===== src/rtl/branch_predictor_if.sv =====
// Pipeline-side bundle for branch_predictor: IF-stage lookup and MEM-stage resolve/train signals.
// master = pipeline driving PCs and outcomes, slave = predictor.
interface branch_predictor_if;
    logic [31:0] pc_if;
    logic        pred_taken_if;
    logic [31:0] pred_target_if;
    logic        mem_valid;
    logic [5:0]  opcode_mem;
    logic [5:0]  func_mem;
    logic [31:0] pc_mem;
    logic        pred_taken_mem;
    logic [31:0] pred_target_mem;
    logic        takebranch_mem;
    logic [31:0] branch_target_mem;
    logic        wrong;
    logic [31:0] branch_count;
    logic [31:0] mispredict_count;

    modport master (
        output pc_if, mem_valid, opcode_mem, func_mem, pc_mem, pred_taken_mem,
               pred_target_mem, takebranch_mem, branch_target_mem,
        input  pred_taken_if, pred_target_if, wrong, branch_count, mispredict_count
    );

    modport slave (
        input  pc_if, mem_valid, opcode_mem, func_mem, pc_mem, pred_taken_mem,
               pred_target_mem, takebranch_mem, branch_target_mem,
        output pred_taken_if, pred_target_if, wrong, branch_count, mispredict_count
    );
endinterface


===== src/rtl/branch_predictor.sv =====
// Direct-mapped BTB with 2-bit saturating counters; predicts at IF, trains and flags mispredicts at MEM.
// Optional statistics counters are built only when BP_STATS_EN is defined.
module branch_predictor #(
    parameter int unsigned BTB_ENTRIES = 16,
    parameter logic [1:0]  CTR_INIT    = 2'b01
) (
    input logic              CLK,
    input logic              nRST,
    branch_predictor_if.slave bp
);
    localparam int unsigned IDXW = $clog2(BTB_ENTRIES);
    localparam int unsigned TAGW = 32 - IDXW - 2;

    localparam logic [5:0] OpRtype = 6'h00;
    localparam logic [5:0] OpJ     = 6'h02;
    localparam logic [5:0] OpJal   = 6'h03;
    localparam logic [5:0] OpBeq   = 6'h04;
    localparam logic [5:0] OpBne   = 6'h05;
    localparam logic [5:0] FnJr    = 6'h08;

    logic [BTB_ENTRIES-1:0] valid_q, valid_d;
    logic [TAGW-1:0]        tag_q    [BTB_ENTRIES];
    logic [TAGW-1:0]        tag_d    [BTB_ENTRIES];
    logic [31:0]            target_q [BTB_ENTRIES];
    logic [31:0]            target_d [BTB_ENTRIES];
    logic [1:0]             ctr_q    [BTB_ENTRIES];
    logic [1:0]             ctr_d    [BTB_ENTRIES];

    logic [IDXW-1:0] idx_if, idx_mem;
    logic [TAGW-1:0] tag_if, tag_mem;
    logic            hit_if, hit_mem, br, jmp, wrong_raw;
    logic            unused_pc_lsb;

    assign idx_if  = bp.pc_if[IDXW+1:2];
    assign tag_if  = bp.pc_if[31:IDXW+2];
    assign idx_mem = bp.pc_mem[IDXW+1:2];
    assign tag_mem = bp.pc_mem[31:IDXW+2];
    assign unused_pc_lsb = ^{bp.pc_if[1:0], bp.pc_mem[1:0]};

    // Lookup reads registered state only, so a same-cycle update is never bypassed.
    assign hit_if  = valid_q[idx_if] && (tag_q[idx_if] == tag_if);
    assign hit_mem = valid_q[idx_mem] && (tag_q[idx_mem] == tag_mem);

    assign bp.pred_taken_if  = nRST && hit_if && ctr_q[idx_if][1];
    assign bp.pred_target_if = bp.pred_taken_if ? target_q[idx_if] : bp.pc_if + 32'd4;

    assign br  = (bp.opcode_mem == OpBeq) || (bp.opcode_mem == OpBne);
    assign jmp = (bp.opcode_mem == OpJ) || (bp.opcode_mem == OpJal) ||
                 ((bp.opcode_mem == OpRtype) && (bp.func_mem == FnJr));

    always_comb begin
        wrong_raw = 1'b0;
        if (br) begin
            wrong_raw = (bp.pred_taken_mem != bp.takebranch_mem) ||
                        (bp.takebranch_mem && (bp.pred_target_mem != bp.branch_target_mem));
        end else if (!jmp) begin
            wrong_raw = bp.pred_taken_mem;
        end
    end

    assign bp.wrong = nRST && bp.mem_valid && wrong_raw;

    always_comb begin
        valid_d  = valid_q;
        tag_d    = tag_q;
        target_d = target_q;
        ctr_d    = ctr_q;
        if (bp.mem_valid) begin
            if (br && hit_mem) begin
                if (bp.takebranch_mem) begin
                    ctr_d[idx_mem]    = (ctr_q[idx_mem] == 2'b11) ? 2'b11 : ctr_q[idx_mem] + 2'd1;
                    target_d[idx_mem] = bp.branch_target_mem;
                end else begin
                    ctr_d[idx_mem] = (ctr_q[idx_mem] == 2'b00) ? 2'b00 : ctr_q[idx_mem] - 2'd1;
                end
            end else if (br && bp.takebranch_mem) begin
                valid_d[idx_mem]  = 1'b1;
                tag_d[idx_mem]    = tag_mem;
                target_d[idx_mem] = bp.branch_target_mem;
                ctr_d[idx_mem]    = 2'b10;
            end else if (!br && hit_mem) begin
                // A non-branch now lives at this PC: scrub the stale entry.
                valid_d[idx_mem] = 1'b0;
            end
        end
    end

    always_ff @(posedge CLK or negedge nRST) begin
        if (!nRST) begin
            valid_q <= '0;
            for (int i = 0; i < BTB_ENTRIES; i++) begin
                tag_q[i]    <= '0;
                target_q[i] <= '0;
                ctr_q[i]    <= CTR_INIT;
            end
        end else begin
            valid_q  <= valid_d;
            tag_q    <= tag_d;
            target_q <= target_d;
            ctr_q    <= ctr_d;
        end
    end

`ifdef BP_STATS_EN
    logic [31:0] branch_count_q, mispredict_count_q;

    always_ff @(posedge CLK or negedge nRST) begin
        if (!nRST) begin
            branch_count_q     <= '0;
            mispredict_count_q <= '0;
        end else begin
            if (bp.mem_valid && br) branch_count_q <= branch_count_q + 32'd1;
            if (bp.wrong)           mispredict_count_q <= mispredict_count_q + 32'd1;
        end
    end

    assign bp.branch_count     = branch_count_q;
    assign bp.mispredict_count = mispredict_count_q;
`else
    assign bp.branch_count     = 32'h0;
    assign bp.mispredict_count = 32'h0;
`endif
endmodule

===== src/flat_wrapper.sv =====
// flat-port wrapper written by rule: the top's interface ports become plain ports
module branch_predictor_flat 
#(
    parameter int unsigned BTB_ENTRIES = 16,
    parameter logic [1:0]  CTR_INIT    = 2'b01
)
  (CLK, nRST, bp_pc_if, bp_mem_valid, bp_opcode_mem, bp_func_mem, bp_pc_mem, bp_pred_taken_mem, bp_pred_target_mem, bp_takebranch_mem, bp_branch_target_mem, bp_pred_taken_if, bp_pred_target_if, bp_wrong, bp_branch_count, bp_mispredict_count);
  branch_predictor_if bp_i ();
  input logic CLK;
  input logic nRST;
  input wire logic [$bits(bp_i.pc_if)-1:0] bp_pc_if;
  input wire logic [$bits(bp_i.mem_valid)-1:0] bp_mem_valid;
  input wire logic [$bits(bp_i.opcode_mem)-1:0] bp_opcode_mem;
  input wire logic [$bits(bp_i.func_mem)-1:0] bp_func_mem;
  input wire logic [$bits(bp_i.pc_mem)-1:0] bp_pc_mem;
  input wire logic [$bits(bp_i.pred_taken_mem)-1:0] bp_pred_taken_mem;
  input wire logic [$bits(bp_i.pred_target_mem)-1:0] bp_pred_target_mem;
  input wire logic [$bits(bp_i.takebranch_mem)-1:0] bp_takebranch_mem;
  input wire logic [$bits(bp_i.branch_target_mem)-1:0] bp_branch_target_mem;
  output wire logic [$bits(bp_i.pred_taken_if)-1:0] bp_pred_taken_if;
  output wire logic [$bits(bp_i.pred_target_if)-1:0] bp_pred_target_if;
  output wire logic [$bits(bp_i.wrong)-1:0] bp_wrong;
  output wire logic [$bits(bp_i.branch_count)-1:0] bp_branch_count;
  output wire logic [$bits(bp_i.mispredict_count)-1:0] bp_mispredict_count;
  assign bp_i.pc_if = bp_pc_if;
  assign bp_i.mem_valid = bp_mem_valid;
  assign bp_i.opcode_mem = bp_opcode_mem;
  assign bp_i.func_mem = bp_func_mem;
  assign bp_i.pc_mem = bp_pc_mem;
  assign bp_i.pred_taken_mem = bp_pred_taken_mem;
  assign bp_i.pred_target_mem = bp_pred_target_mem;
  assign bp_i.takebranch_mem = bp_takebranch_mem;
  assign bp_i.branch_target_mem = bp_branch_target_mem;
  assign bp_pred_taken_if = bp_i.pred_taken_if;
  assign bp_pred_target_if = bp_i.pred_target_if;
  assign bp_wrong = bp_i.wrong;
  assign bp_branch_count = bp_i.branch_count;
  assign bp_mispredict_count = bp_i.mispredict_count;
  branch_predictor #(.BTB_ENTRIES(BTB_ENTRIES), .CTR_INIT(CTR_INIT)) u_core (.CLK(CLK), .nRST(nRST), .bp(bp_i));
endmodule

===== config.mk =====
export PLATFORM = ihp-sg13g2
export DESIGN_NAME = branch_predictor_flat
export DESIGN_NICKNAME = d
export VERILOG_FILES = /design/src/rtl/branch_predictor_if.sv /design/src/rtl/branch_predictor.sv /design/src/flat_wrapper.sv
export SDC_FILE = /design/constraint.sdc
export NUM_CORES = 2
export LEC_CHECK = 0
export BUFFER_PORTS_ARGS = -buffer_cell sg13g2_buf_2
export CAP_MARGIN = 20
export CORE_MARGIN = 20
export CORE_UTILIZATION = 50
export DETAILED_ROUTE_END_ITERATION = 10
export PLACE_DENSITY_LB_ADDON = 0.08
export SYNTH_ARGS = -nofsm -noshare
export SYNTH_HDL_FRONTEND = slang
export SYNTH_SLANG_ARGS = --single-unit

===== constraint.sdc =====
create_clock -name CLK -period 3.4 [get_ports CLK]
set_input_delay 0.51 -clock CLK [delete_from_list [all_inputs] [get_ports CLK]]
set_output_delay 0.51 -clock CLK [all_outputs]
set_load 0.1 [all_outputs]

* Word level (Yosys, flattened, before mapping) *
Cells that the tools add are included.

storage, ports and cells
  register bits after elaboration = 976
  latch bits = 0
  memory bits (writable) = 0
  bits in read-only memories = 0
  bits of input ports = 145
  memories = 0

operators by class
  $add $sub $neg = 3
  multiply operators = 0
  div/mod/pow operators = 0
  magnitude comparators = 6
  equality and inequality tests = 11
  shift operators = 0
  muxes and demuxes = 44
  bitwise gates (word level) = 9
  reduce and logical (&&, ||, !) cells = 26

operators by type and width
  cell                                                                           count
  512-bit two-way mux                                                            3
  512-bit bitwise mux                                                            1
  416-bit bitwise mux                                                            1
  32-bit two-way mux                                                             7
  26-bit binary-select mux with 4-bit select                                     2
  26-bit two-way mux                                                             5
  32-bit binary-select mux with 4-bit select                                     1
  32-bit demux with 4-bit select                                                 1
  26-bit demux with 4-bit select                                                 1
  32-bit bitwise mux                                                             2
  26-bit equality test                                                           2
  32-bit by 3-bit adder with 32-bit output (second input constant)               1
  16-bit AND                                                                     2
  16-bit two-way mux                                                             2
  32-bit inequality test                                                         1
  16-bit inverter                                                                2
  16-bit OR                                                                      2
  2-bit binary-select mux with 4-bit select                                      2
  2-bit two-way mux                                                              7
  1-bit logical AND                                                              13
  6-bit by 2-bit equality test with 1-bit output (second input constant)         2
  6-bit by 3-bit equality test with 1-bit output (second input constant)         2
  5-bit greater-or-equal comparator (second input constant)                      2
  4-bit by 5-bit less-than comparator with 1-bit output (second input constant)  2
  other kinds (21)                                                               33

* Longest topological paths before layout *
  depth after elaboration = 9
  gate-level depth with buffers = 16
  mapped depth without buffers = 8

* Worst setup path before layout *
No wires, ideal clock.

  kind = input port to output port
  from = input port bp_pc_if[2]
  to = output port bp_pred_target_if[10]
  arrival = 2459 ps
  required time = 2890 ps
  path slack = 431 ps
  cell stages on the path = 12
  buffers on the path = 5
  cell sequence = buf_8 buf_8 buf_4 mux4_1 mux4_1 xor2_1 nor4_1 nand4_1 or4_1 buf_4 buf_8 mux2_1

on the way
  word-level cells in the longest chain between the ends = 9
  elaborated cells between the ends (all ways) = 18
  those cells by class = add/sub (1); eq/ne (1); mux (12); bitwise (1); reduce/logical (3)

RTL lines
  what                                                    RTL line                                                                source
  from (decl)                                             flat_wrapper.sv:11                                                      input wire logic [$bits(bp_i.pc_if)-1:0] bp_pc_if;
  4-bit inverter with 5-bit output (not written as such)  branch_predictor.sv:41, branch_predictor.sv:44, branch_predictor.sv:45
  26-bit binary-select mux with 4-bit select              branch_predictor.sv:41                                                  assign hit_if = valid_q[idx_if] && (tag_q[idx_if] == tag_if);
  26-bit two-way mux (not written as such) (2 in a row)   branch_predictor.sv:41
  26-bit equality test                                    branch_predictor.sv:41
  1-bit logical AND                                       branch_predictor.sv:41
  1-bit logical AND (2 in a row)                          branch_predictor.sv:44                                                  assign bp.pred_taken_if = nRST && hit_if && ctr_q[idx_if][1];
  32-bit two-way mux (*)                                  branch_predictor.sv:45                                                  assign bp.pred_target_if = bp.pred_taken_if ? target_q[idx_if] : bp.pc_if + 32'd4;
  to (decl)                                               flat_wrapper.sv:21                                                      output wire logic [$bits(bp_i.pred_target_if)-1:0] bp_pred_target_if;

Every way passes the cells marked *; elsewhere a longest branch is shown, timed or not. The select of a mux whose other input is x is not followed.

* Worst setup path after layout *
  from = input port bp_pc_if[2]
  to = output port bp_pred_target_if[20]

Same word-level chain as after synthesis.

==> impl_results.md <==
* GRT overflow at 0
* Final period util at a little over nine tenths
* WL final at ~220 mm
* Worst Tran Pin Value at ~550 ps
* CTS tree: built
* # Max-Cap Violations at 0
* Drt wl/cell at 52.3 µm
* Synth area leaders: dfrbpq_1 51%, mux2_1 21%, mux4_1 16%
* Fin. max-slew vios at 0
* CTS clk-pin slew, worst paths at approximately 20 ps
* Final Non-Filler Cells at 4164
* # fillers at 8644
* Gate Count Post-Synth at between 3000 and 4000
* Reg area at between 0.04 and 0.05 mm²
* Worst-path fanout max at 8
* CP endpoint kind: output port
* Crit Reg-Reg Endpoint: u_core.tag_q[245]$_DFFE_PN0P_
* Setup Skew at approximately 11 ps
* Syn Area/Cell at around 27 µm²
* DR WL Metal3 at a little under 100 mm
* CTS Hold Buffers Added at 0
* Setup Viol. Count Final at 0
* Tot GR Track Use at 12.3%
* Final core utilization at about 58%
* Metal2 wire length at 116 mm
* Worst skew pair latency at between 400 and 500 ps
* Pre-antenna DRT Iters at 5
* Placed Cells at 3980
* DR WL Metal4 at between 4 and 5 mm
* Reg-to-reg startpoint: u_core.tag_q[96]$_DFFE_PN0P_
* Die X at around 470 µm
* Status: finished, violations left
* Ratio of cells with drive above 1 in the final layout at 14.6%
* Max rail drop VDD at 5.29 mV
* RSZ-0062 raised after global routing: true
* Arrival time at the worst endpoint at 2820 ps
* Post-DRT Antenna Nets at 0
* Critical Path RT at between 2000 and 3000 ps
* Failing checks: fanout limit
* Cell Area, Synth at between 0.09 and 0.1 mm²
* First-pass GRT wire length at just over 300 mm
* Share of the synthesized area in the top cell type at between 50% and 60%
* Via count at between 30000 and 40000
* CP Launch Type: primary input
* CTS sink count at roughly 980
* Number of library cell types mapped by synthesis at 34
* Worst Setup EP: bp_pred_target_if[20]
* Routability Congestion at slightly above 0.5
* CTS buffer count at 171
* N_taps at 0
* Synth area leader: dfrbpq_1
* Sequential element share of the synthesized area at around 51%
* Area Overhead vs Synth at 13.9%
* Clock Path Buffers at 4
* DIE AREA at 0.224 mm²
* Rel. slew slack at about four fifths
* Detailed Route Iter0 Violations at 1859
* Min-Delay Path Class: reg2reg
* Fmax at between 300 and 400 MHz
* Ports placed on the boundary at 243
* Layout Nets at about 4300
* Max-fanout violation count at 1
* Crit. Startpoint: bp_pc_if[2]
* Number of synthesized register bits at just under 1000
* LEAKAGE at around 5800 nW
* Final Hold Fails at 0
* P per Cell Area at 272 mW/mm²
* Area of the multi-input gates at 0.0403 mm²
* Initial Util at between 50% and 60%
* Vias in the first global route at between 30000 and 40000
* Core Box Area at ~0.18 mm²
* Die Height at between 400 and 500 µm
* WS Path Type: in2out
* R2r setup slk at roughly 970 ps
* Port buffer count at ~180
* Dpl hpwl at 166 mm
* R2R cell count at 10
* Setup TNS at 0 ps
* CTS root buf: buf_16
* Crit path time final at approximately 3300 ps
* Largest net degree at the start of global routing at 17
* Yosys warnings at 1
* Vias per cell at ~7.7
* Initial antenna violation count at 1
* Rows at roughly 110
* CTS H-tree lvls at 5
* Post-route DRC at 0
* Top sig layer: Metal5
-- cell usage after synthesis --
cell / number
or2_1: 43
a21o_1: 3
xnor2_1: 52
nand4_1: 35
mux4_1: 391
nand2_1: 60
tielo: 1
a21oi_2: 11
mux2_1: 1097
buf_1: 248
and2_1: 19
nor2_1: 48
nor2b_1: 7
inv_1: 26
a22oi_1: 16
buf_8: 81
nand2b_1: 16
buf_2: 95
nor4_1: 21
nor2_2: 2
o21ai_1: 44
nor3_2: 3
nor3_1: 23
and3_1: 23
and4_1: 5
a21oi_1: 15
buf_16: 5
nand2_2: 1
xor2_1: 52
or4_1: 2
nand3_1: 18
a221oi_1: 1
buf_4: 49
dfrbpq_1: 976
-- report_power, final --
group | internal [mW] | switching [mW]
Sequential | 15.8 | 0.0734
Combinational | 0.940 | 0.999
Clock | 7.57 | 3.72
-- timing repair --
item | CTS | global route
gates resized for setup | 35 | 19
endpoints found under the setup margin | 33 | 33
setup buffers | 2 | 4
pin swaps | 8 | 5
-- cells by family after synthesis --
| family | after synthesis | share of synthesized area, % |
|---|---|---|
| xor+xnor | 104 | 1.61 |
| mux | 1488 | 37.1 |
| simple gates | 326 | 3.21 |
| compound gates | 90 | 0.983 |
| buf+inv | 504 | 6.03 |
| flops | 976 | 51.0 |
| other cells | 1 | 0.00774 |
-- per-layer routing --
layer   up-vias  global-route usage [%]
Metal3      559                    19.8
Metal2    16200                    30.3
Metal4       13                   0.234
Metal1    15400                       -
Metal5        -                       0
-- worst max-delay path, cell delays in order --
cell and delay [ps]:
buf_16 60, buf_16 70, buf_16 70, mux4_1 230
mux4_1 210, xnor2_1 250, nand4_1 330, nor4_2 200
nand4_1 140, or4_1 220, buf_8 130, buf_4 120
mux2_2 170, buf_16 100
-- per-stage QoR --
step / power (mW) / area (µm²) / hold WS [ps] / worst slack (ps)
after floorplan: 17.2 / 94200 / 291 / 431
after global routing: 29.6 / 107000 / 212 / -106
after CTS: 29.1 / 107000 / 214 / 4.55
after global placement: 17.8 / 98300 / 308 / -270
final: 29.1 / 107000 / 314 / 66.8
after detailed placement: 17.9 / 98300 / 309 / -337
-- final cells by class --
| class | instances | share of cell area [%] |
|---|---|---|
| Sequential cell | 976 | 44.8 |
| Multi-Input combinational cell | 2008 | 37.8 |
| Timing Repair Buffer | 912 | 9.32 |
| Clock buffer | 177 | 7.52 |
| Tie cell | 64 | 0.435 |
| Inverter | 26 | 0.134 |
| Antenna cell | 1 | 0.00510 |
-- layout by cell type, fill, tap and decap left out, types with 43 or more instances in the layout --
cell type,n
buf_8,59
mux4_1,391
or2_1,43
nand2_1,60
buf_2,231
dfrbpq_1,976
buf_4,52
buf_16,218
xor2_1,52
xnor2_1,52
buf_1,529
mux2_1,1067
tielo,64
nor2_1,48
o21ai_1,44
-- registers in the layout, indices dropped and copies added (netlist names) --
name	cells
u_core.ctr_q	32
u_core.target_q	512
u_core.valid_q	16
u_core.tag_q	416
-- worst min-delay path by stage --
| stage | depth (start not counted) | to | from | slack (ps) |
|---|---|---|---|---|
| after floorplan | 2 | u_core.valid_q[13]$_DFFE_PN0P_ | u_core.valid_q[13]$_DFFE_PN0P_ | 290 |
| after global placement | 1 | u_core.target_q[282]$_DFFE_PN0P_ | u_core.target_q[282]$_DFFE_PN0P_ | 310 |
| after detailed placement | 1 | u_core.target_q[203]$_DFFE_PN0P_ | u_core.target_q[203]$_DFFE_PN0P_ | 310 |
| after CTS | 2 | u_core.target_q[177]$_DFFE_PN0P_ | bp_branch_target_mem[17] | 210 |
| after global routing | 2 | u_core.target_q[150]$_DFFE_PN0P_ | bp_branch_target_mem[22] | 210 |
| final | 1 | u_core.target_q[505]$_DFFE_PN0P_ | u_core.target_q[505]$_DFFE_PN0P_ | 310 |
(Power assumes the default switching activity.)
